==> src/rtl/alu_issue_unit.sv <==
// alu_issue_unit
//   Issue stage in front of the datapath ALU. Accepts one decoded operation
//   over a valid/ready handshake and registers the ALU control code and both
//   operands at accept. One cycle later it captures the ALU result and zero
//   flag. It then presents result, branch decision and illegal flag
//   downstream over a second valid/ready handshake.
//
// Ports
//   clock, reset_n       rising-edge clock, async active-low reset
//   in_valid / in_ready  upstream handshake
//   ALUOp, funct3,       decoded instruction fields
//   funct7_5, ALUSrc
//   rs1_data, rs2_data,  operand sources
//   imm
//   alu_control,         registered drive to the ALU
//   alu_in1, alu_in2
//   alu_out, alu_zero    combinational ALU response
//   out_valid/out_ready  downstream handshake
//   result,              captured outputs, held while out_valid is high
//   branch_taken,
//   illegal
//   issued_count         completed downstream handshakes (wraps)
//
// state | meaning
// ------+---------------------------------------------------------------
// IDLE  | waiting for an operation, in_ready=1
// EXEC  | operands are on the ALU, capture its result this cycle
// DONE  | result presented, waiting for out_ready (may accept next op)

module alu_issue_unit #(
  parameter int WIDTH = 32,
  parameter int CNT_W = 16
) (
  input  logic             clock,
  input  logic             reset_n,
  input  logic             in_valid,
  output logic             in_ready,
  input  logic [1:0]       ALUOp,
  input  logic [2:0]       funct3,
  input  logic             funct7_5,
  input  logic             ALUSrc,
  input  logic [WIDTH-1:0] rs1_data,
  input  logic [WIDTH-1:0] rs2_data,
  input  logic [WIDTH-1:0] imm,
  output logic [3:0]       alu_control,
  output logic [WIDTH-1:0] alu_in1,
  output logic [WIDTH-1:0] alu_in2,
  input  logic [WIDTH-1:0] alu_out,
  input  logic             alu_zero,
  output logic             out_valid,
  input  logic             out_ready,
  output logic [WIDTH-1:0] result,
  output logic             branch_taken,
  output logic             illegal,
  output logic [CNT_W-1:0] issued_count
);

  localparam logic [3:0] CTRL_AND = 4'b0000;
  localparam logic [3:0] CTRL_OR  = 4'b0001;
  localparam logic [3:0] CTRL_ADD = 4'b0010;
  localparam logic [3:0] CTRL_SUB = 4'b0110;
  localparam logic [3:0] CTRL_SLT = 4'b0111;
  // Undecodable ops park the ALU on the all-zero code.
  localparam logic [3:0] CTRL_NONE = 4'b0000;

  typedef enum logic [1:0] {
    S_IDLE = 2'd0,
    S_EXEC = 2'd1,
    S_DONE = 2'd2
  } state_t;

  state_t state_q, state_d;

  logic [3:0]       ctrl_q;
  logic [WIDTH-1:0] in1_q, in2_q;
  logic             pend_ill_q, pend_beq_q, pend_bne_q;
  logic [WIDTH-1:0] result_q;
  logic             br_q, ill_q;
  logic [CNT_W-1:0] cnt_q, cnt_d;

  logic [3:0] dec_ctrl;
  logic       dec_ill, dec_beq, dec_bne;
  logic       accept, complete;

  // Instruction decode
  always_comb begin
    dec_ctrl = CTRL_ADD;
    dec_ill  = 1'b0;
    dec_beq  = 1'b0;
    dec_bne  = 1'b0;
    case (ALUOp)
      2'b00: dec_ctrl = CTRL_ADD;
      2'b01: begin
        dec_ctrl = CTRL_SUB;
        case (funct3)
          3'b000:  dec_beq = 1'b1;
          3'b001:  dec_bne = 1'b1;
          default: begin
            dec_ill  = 1'b1;
            dec_ctrl = CTRL_NONE;
          end
        endcase
      end
      2'b10: begin
        case (funct3)
          // SUB only for the register form; the immediate form has no SUBI.
          3'b000:  dec_ctrl = (funct7_5 && !ALUSrc) ? CTRL_SUB : CTRL_ADD;
          3'b111:  dec_ctrl = CTRL_AND;
          3'b110:  dec_ctrl = CTRL_OR;
          3'b010:  dec_ctrl = CTRL_SLT;
          default: begin
            dec_ill  = 1'b1;
            dec_ctrl = CTRL_NONE;
          end
        endcase
      end
      default: begin
        dec_ill  = 1'b1;
        dec_ctrl = CTRL_NONE;
      end
    endcase
  end

  // FSM next state and handshake outputs
  always_comb begin
    state_d  = state_q;
    in_ready = 1'b0;
    case (state_q)
      S_IDLE: begin
        in_ready = 1'b1;
        if (in_valid) state_d = S_EXEC;
      end
      S_EXEC: state_d = S_DONE;
      S_DONE: begin
        // The result slot frees as it is consumed, so a new op can be taken
        // in the same cycle.
        in_ready = out_ready;
        if (out_ready) state_d = in_valid ? S_EXEC : S_IDLE;
      end
      default: state_d = S_IDLE;
    endcase
  end

  assign accept   = in_valid && in_ready;
  assign complete = (state_q == S_DONE) && out_ready;
  assign cnt_d    = complete ? cnt_q + 1'b1 : cnt_q;

  always_ff @(posedge clock or negedge reset_n) begin
    if (!reset_n) begin
      state_q <= S_IDLE;
      cnt_q   <= '0;
    end else begin
      state_q <= state_d;
      cnt_q   <= cnt_d;
    end
  end

  // Issue registers: loaded only on accept, otherwise hold.
  always_ff @(posedge clock or negedge reset_n) begin
    if (!reset_n) begin
      ctrl_q     <= CTRL_NONE;
      in1_q      <= '0;
      in2_q      <= '0;
      pend_ill_q <= 1'b0;
      pend_beq_q <= 1'b0;
      pend_bne_q <= 1'b0;
    end else if (accept) begin
      ctrl_q     <= dec_ctrl;
      in1_q      <= rs1_data;
      in2_q      <= ALUSrc ? imm : rs2_data;
      pend_ill_q <= dec_ill;
      pend_beq_q <= dec_beq;
      pend_bne_q <= dec_bne;
    end
  end

  // Result registers: loaded in EXEC only, so they hold through DONE.
  always_ff @(posedge clock or negedge reset_n) begin
    if (!reset_n) begin
      result_q <= '0;
      br_q     <= 1'b0;
      ill_q    <= 1'b0;
    end else if (state_q == S_EXEC) begin
      result_q <= alu_out;
      br_q     <= (pend_beq_q && alu_zero) || (pend_bne_q && !alu_zero);
      ill_q    <= pend_ill_q;
    end
  end

  assign alu_control  = ctrl_q;
  assign alu_in1      = in1_q;
  assign alu_in2      = in2_q;
  assign out_valid    = (state_q == S_DONE);
  assign result       = result_q;
  assign branch_taken = br_q;
  assign illegal      = ill_q;
  assign issued_count = cnt_q;

endmodule

==> config.mk <==
export PLATFORM = ihp-sg13g2
export DESIGN_NAME = alu_issue_unit
export DESIGN_NICKNAME = d
export VERILOG_FILES = /design/src/rtl/alu_issue_unit.sv
export SDC_FILE = /design/constraint.sdc
export NUM_CORES = 1
export LEC_CHECK = 0
export BUFFER_PORTS_ARGS = -buffer_cell sg13g2_buf_2
export CORE_MARGIN = 35
export CORE_UTILIZATION = 48
export CTS_CLUSTER_SIZE = 6
export DETAILED_ROUTE_END_ITERATION = 16
export GPL_TIMING_DRIVEN = 0
export PLACE_DENSITY = 0.9
export SLEW_MARGIN = 10
export SYNTH_ARGS = -nofsm -noshare
export SYNTH_HDL_FRONTEND = slang
export SYNTH_SLANG_ARGS = --single-unit
==> constraint.sdc <==
create_clock -name clock -period 1.2 [get_ports clock]
set_input_delay 0.06 -clock clock [delete_from_list [all_inputs] [get_ports clock]]
set_output_delay 0.06 -clock clock [all_outputs]
set_load 0.03 [all_outputs]
==> out/results.ini, run 1 <==
[floorplanning]
io_pins=260
die_y_um=209
die_area_um2=43600
core_um2=18300
n_tap_cell=0
die_w_um=209
rows=35
start_util_pct=50.5

[clock_tree]
root_buffer=buf_4
clkSinkCount=122
numCtsBuffers=49
htreeDepth=5
clock_latency_ps=430
cts_buffer_depth=3
clkTransAtPathRegs_ps=40
cts_tree=built

[cells_and_area]
regArea_um2=5980
fin_area_um2=15300
final_nets=1054
antenna_cells=0
layout-drive-gt1-share_pct=36.7
fillCellCount=543
multi_input_area_um2=3070
instances_no_fill=919
area_growth_pct=65.3

[synthesis]
synth_fp_nets=560
yosysUniqueCellTypes=22
synthSimpleGateAreaFrac_pct=9.95
synth_comb_area_leader=multiplexers
yosysSeqAreaShare_pct=64.7
synth_area_per_cell_um2=22.0
synth_cells=420
synthMuxAreaShare_pct=13.0
synth_area_um2=9240
ys_seq_elements=122
synth_compound_area_share_pct=7.52
ys_warn_count=1
synth-xor-area-share_pct=2.51

[timing]
hold_violations=0
period_share_pct=97.8
setup_viol=0
max_freq_mhz=852
drv_fanout=1
relSlewSlack_pct=89.2
period_needed_ps=1170
drv_slew=0
rsz0062_at_grt=true
layout_setup_ws_ps=26.2
finClkSkew_ps=19.6
tightest_slew_ps=271

[placed_design]
port_buffers=257
routabilityCongestion=0.636
dp_hpwl_um=24000
place_ws_ps=-301
placedCellCount=720
placed_area_um2=11900

[drt]
wl_metal3_um=15900
routedWlPerCell_um=41.6
antenna_left=0
drc=0
wl_metal4_um=2640
wl_metal2_um=19600
wirelength_um=38200
drt_pre_antenna_iters=5
drtIter0Drc=444
viasPerCell=6.26
route.vias.total=5751

[power]
p_per_area_nw_per_um2=959
p_leak_nw=367
worst_ir_drop_vdd_uv=10400

[worst_setup_path]
r2r-end=alu_in2[15]
criticalPathCategory=reg2reg
cp_top_family=buffers and inverters
path_depth=8
crit_path_max_incr_delay_ps=200
start_kind=flop
end_kind=flop
timing.rr.start=state_q[1]
cp_data_arrival_time_ps=1450
reg2reg_setup_slack_ps=30
cp_max_fo=8
reg2regPathDepth=8
crit_required_ps=1470
slowest_stage=dfrbpq_2
path_buf_inv=4
crit_start=state_q[1]
path_cells=nor2b_1, nor3_2, buf_8, buf_1, buf_2, buf_4, nor2_1, a21oi_1

[status]
status=complete, but fails checks
violations=fanout limit

[worst_hold_path]
hold_start=in_valid
min_path_type=in2reg
holdPathStages=6
hold-path-endpoint=alu_in1[27]

[global_routing]
track_usage_pct=11.2
antenna_found_initial=0
grt_max_degree=17
grt_pass1_vias=5697
grt_pass1_wl_um=51300
grt_remaining_overflow=0

[flow_run]
drv_cap=0

==> kinds of logic after synthesis <==
| group | after synthesis |
|---|---|
| compound gates | 76 |
| xor+xnor | 16 |
| buf+inv | 31 |
| flops | 122 |
| mux | 66 |
| other cells | 1 |
| simple gates | 108 |
==> layer usage <==
layer	part of all wire, %	GRT usage (%)
Metal3	42	16.5
Metal4	6.9	0.700
Metal5	0.058	0
Metal2	51	28.8
==> worst max-delay path by stage <==
stage / end / slack, ps
final: alu_in2[15] / 30
after global routing: result[12] / -50
after CTS: alu_in2[27] / 4
after detailed placement: alu_in2[22] / -300
after global placement: alu_in1[16] / -530
after floorplan: issued_count[11] / 30
==> power breakdown <==
group,switching (mW),total [mW],internal [mW]
clock,1.33,3.33,2.00
sequential,0.494,7.40,6.91
combinational,2.27,3.92,1.65
==> through the flow <==
step	setup TNS (ps)	hold WS (ps)	power, mW	utilization (%)
global route	-363	107	15.1	83.5
CTS	0	117	14.3	82.6
detailed placement	-12170	222	10.7	65.0
global placement	-61630	221	10.6	63.3
finish	0	124	14.7	83.5
floorplan	0	142	9.12	-
==> timing repair <==
| action | in CTS | in global routing |
|---|---|---|
| hold endpoints to repair | 111 | 0 |
| hold buffers | 137 | 0 |
| pin swaps | 1 | 2 |
| setup buffers | 3 | 1 |
| gates resized for setup | 22 | 27 |
| endpoints found under the setup margin | 91 | 89 |
==> registers in the layout, indices dropped and copies added (netlist names), 2 cells and up <==
name          cells
alu_in1          32
alu_control       3
result           32
state_q           2
issued_count     16
alu_in2          32
==> placed cells by master (no fill, tap or decap), drive strengths merged <==
| cell type | instances |
|---|---|
| inv | 13 |
| mux2 | 66 |
| buf | 380 |
| xnor2 | 14 |
| xor2 | 2 |
| nor2b | 3 |
| or2 | 1 |
| tielo | 1 |
| nand2b | 5 |
| a21oi | 66 |
| o21ai | 8 |
| and2 | 33 |
| a21o | 1 |
| a22oi | 1 |
| nand2 | 9 |
| nor4 | 1 |
| dlygate4sd3 | 137 |
| and3 | 1 |
| nor2 | 39 |
| nand3 | 7 |
| nor3 | 3 |
| dfrbpq | 122 |
| nand4 | 6 |
==> worst reg2reg max path, stage by stage (launching register included) <==
cell and delay, ps:
dfrbpq_2 200, nor2b_1 90, nor3_2 130, buf_8 120, buf_1 100, buf_2 110
buf_4 120, nor2_1 50, a21oi_1 110
==> synth_stat cells <==
| master | n | area, um2 |
|---|---|---|
| mux2_1 | 66 | 1200 |
| inv_1 | 7 | 38.1 |
| xnor2_1 | 14 | 203 |
| a21o_1 | 1 | 12.7 |
| nand4_1 | 6 | 65.3 |
| and3_1 | 1 | 12.7 |
| or2_1 | 1 | 9.07 |
| buf_1 | 24 | 174 |
| a22oi_1 | 1 | 10.8 |
| nor4_2 | 1 | 21.8 |
| nor2_1 | 39 | 283 |
| dfrbpq_1 | 122 | 5980 |
| nand2_1 | 9 | 65.3 |
| xor2_1 | 2 | 29.0 |
| nand2b_1 | 5 | 45.4 |
| nand3_1 | 7 | 63.5 |
| nor2b_1 | 3 | 27.2 |
| and2_1 | 33 | 299 |
| o21ai_1 | 8 | 72.6 |
| nor3_1 | 3 | 27.2 |
| tielo | 1 | 7.26 |
| a21oi_1 | 66 | 599 |
==> area by class of cell <==
type                    count  area share [%]
clock buffers              50            5.65
plain buffers              24            1.34
repair buffers            443            33.2
tie cells                   1          0.0475
clock inverters             6           0.214
flip-flops and latches    122            39.2
inverters                   7           0.249
multi-input cells         266            20.1
Power figures use the tool's default switching activity.
==> run 2, diff against run 1 <==
--- a/config.mk
+++ b/config.mk
@@ -6,8 +6,10 @@
 export NUM_CORES = 1
 export LEC_CHECK = 0
 export BUFFER_PORTS_ARGS = -buffer_cell sg13g2_buf_2
+export CELL_PAD_IN_SITES_DETAIL_PLACEMENT = 1
+export CELL_PAD_IN_SITES_GLOBAL_PLACEMENT = 1
 export CORE_MARGIN = 35
-export CORE_UTILIZATION = 48
+export CORE_UTILIZATION = 38
 export CTS_CLUSTER_SIZE = 6
 export DETAILED_ROUTE_END_ITERATION = 16
 export GPL_TIMING_DRIVEN = 0
==> run 2 against run 1 <==
Net effect: the run still ends with fanout limit unresolved; clock power grew 70%; die area grew 17%; clock-buffer cell count shrank 1; sequential power is essentially flat; critical path depth shrank 3; largest power group unchanged; highest routed layer unchanged.
==> out/results.ini, run 2 (synthesized netlist as in run 1, its figures left out) <==
[worst_hold_path]
min_path_type=in2reg
holdPathStages=4

[timing]
drv_slew=0
period_needed_ps=1200
finClkSkew_ps=9.85
period_share_pct=99.8
drv_fanout=1
setup_tns_ps=0
relSlewSlack_pct=89.4
rsz0062_at_grt=true
setup_viol=0
layout_setup_ws_ps=1.83
max_freq_mhz=835
hold_violations=0
tightest_slew_ps=266

[cells_and_area]
final_nets=1053
antenna_cells=0
instances_no_fill=917
area_growth_pct=71.9
fin_area_um2=15900
layout_common_cells=buf_2, dlygate4sd3_1, dfrbpq_1, mux2_1, a21oi_1
regArea_um2=5980
layout-drive-gt1-share_pct=36.5
final_common_cell=buf_2
fillCellCount=1356
multi_input_area_um2=3050

[global_routing]
antenna_found_initial=0
grt_max_degree=17
track_usage_pct=10.4
grt_pass1_wl_um=57200
grt_pass1_vias=5959
grt_remaining_overflow=0

[power]
p_clk_share_pct=33.2
p_leak_nw=549
p_int_mw=12.5
worst_ir_drop_vdd_uv=7760
seqPwrFrac_pct=43.5
p_per_area_nw_per_um2=1070
switching_share_pct=26.4
combPwrFrac_pct=23.3
power.switching_mw=4.49

[placed_design]
dp_hpwl_um=25900
place_ws_ps=-311
port_buffers=257
routabilityCongestion=0.603
placed_area_um2=11900
placedCellCount=722

[floorplanning]
die_area_um2=51000
rows=40
n_tap_cell=0
io_pins=260
die_y_um=226
start_util_pct=39.3
die_w_um=226
core_um2=23500

[clock_tree]
clock_latency_ps=370
root_buffer=buf_8
cts_tree=built
numCtsBuffers=49
htreeDepth=5
clkTransAtPathRegs_ps=30
cts_buffer_depth=3
clkSinkCount=122

[drt]
viasPerCell=6.19
wirelength_um=41500
drtIter0Drc=352
drt_pre_antenna_iters=5
drc=0
antenna_left=0
route.vias.total=5678
routedWlPerCell_um=45.3

[worst_setup_path]
crit_required_ps=1420
start_kind=flop
criticalPathCategory=reg2reg
end_kind=flop
cp_data_arrival_time_ps=1420
reg2regPathDepth=5
cp_max_fo=8

[status]
violations=fanout limit
status=complete, but fails checks

[flow_run]
drv_cap=0

==> run 2: per-layer routing <==
layer / global-route usage [%] / up-vias / routed length (um)
Metal1: - / 2533 / -
Metal2: 27.8 / 2925 / 23400
Metal3: 14.8 / 216 / 16500
Metal4: 0.594 / 4 / 1530
Metal5: 0 / - / 14
==> run 2: final timing paths <==
check | start | end | slack, ps
worst max-delay path | state_q[0] | issued_count[9] | 2
worst min-delay path | funct7_5 | alu_control[2] | 110
worst max register to register | state_q[0] | issued_count[9] | 2
worst min register to register | issued_count[2] | issued_count[2] | 290
max in group asynchronous | reset_n | alu_in2[27] | 330
min in group asynchronous | reset_n | state_q[0] | 240
==> run 2: repair_timing <==
action	in CTS	in global routing
gates resized for setup	18	26
hold buffers	135	0
hold endpoints to repair	106	0
setup endpoints to repair	84	87
pin swaps	1	2
setup buffers	3	3
==> run 2: critical path: stages (launching register included) <==
cell and delay, ps:
dfrbpq_1 200, nand2b_1 180, nor4_2 210, buf_4 180, nand4_1 140, xnor2_1 140
==> run 2: area by class of cell <==
cell class              count  area share [%]
flip-flops and latches    122            37.7
repair buffers            443            32.0
multi-input cells         266            19.2
clock buffers              49            9.47
plain buffers              23            1.14
inverters                   7           0.251
clock inverters             6           0.206
tie cells                   1          0.0457
==> run 2: power by group through the flow <==
stage	Combinational, mW	Clock, mW	Sequential, mW
after floorplan	0.827	0	8.29
after global placement	3.26	0	7.32
after detailed placement	3.40	0	7.36
after CTS	3.78	5.61	7.36
after global routing	4.16	5.88	7.49
final	3.96	5.65	7.41
==> run 2: stage by stage <==
stage / hold slack, ps / util [%] / total power [mW]
CTS: 16.8 / 66.8 / 16.8
finish: 109 / 67.5 / 17.0
floorplan: 142 / - / 9.12
global placement: 225 / 49.2 / 10.6
global route: 106 / 67.5 / 17.5
detailed placement: 234 / 50.6 / 10.8
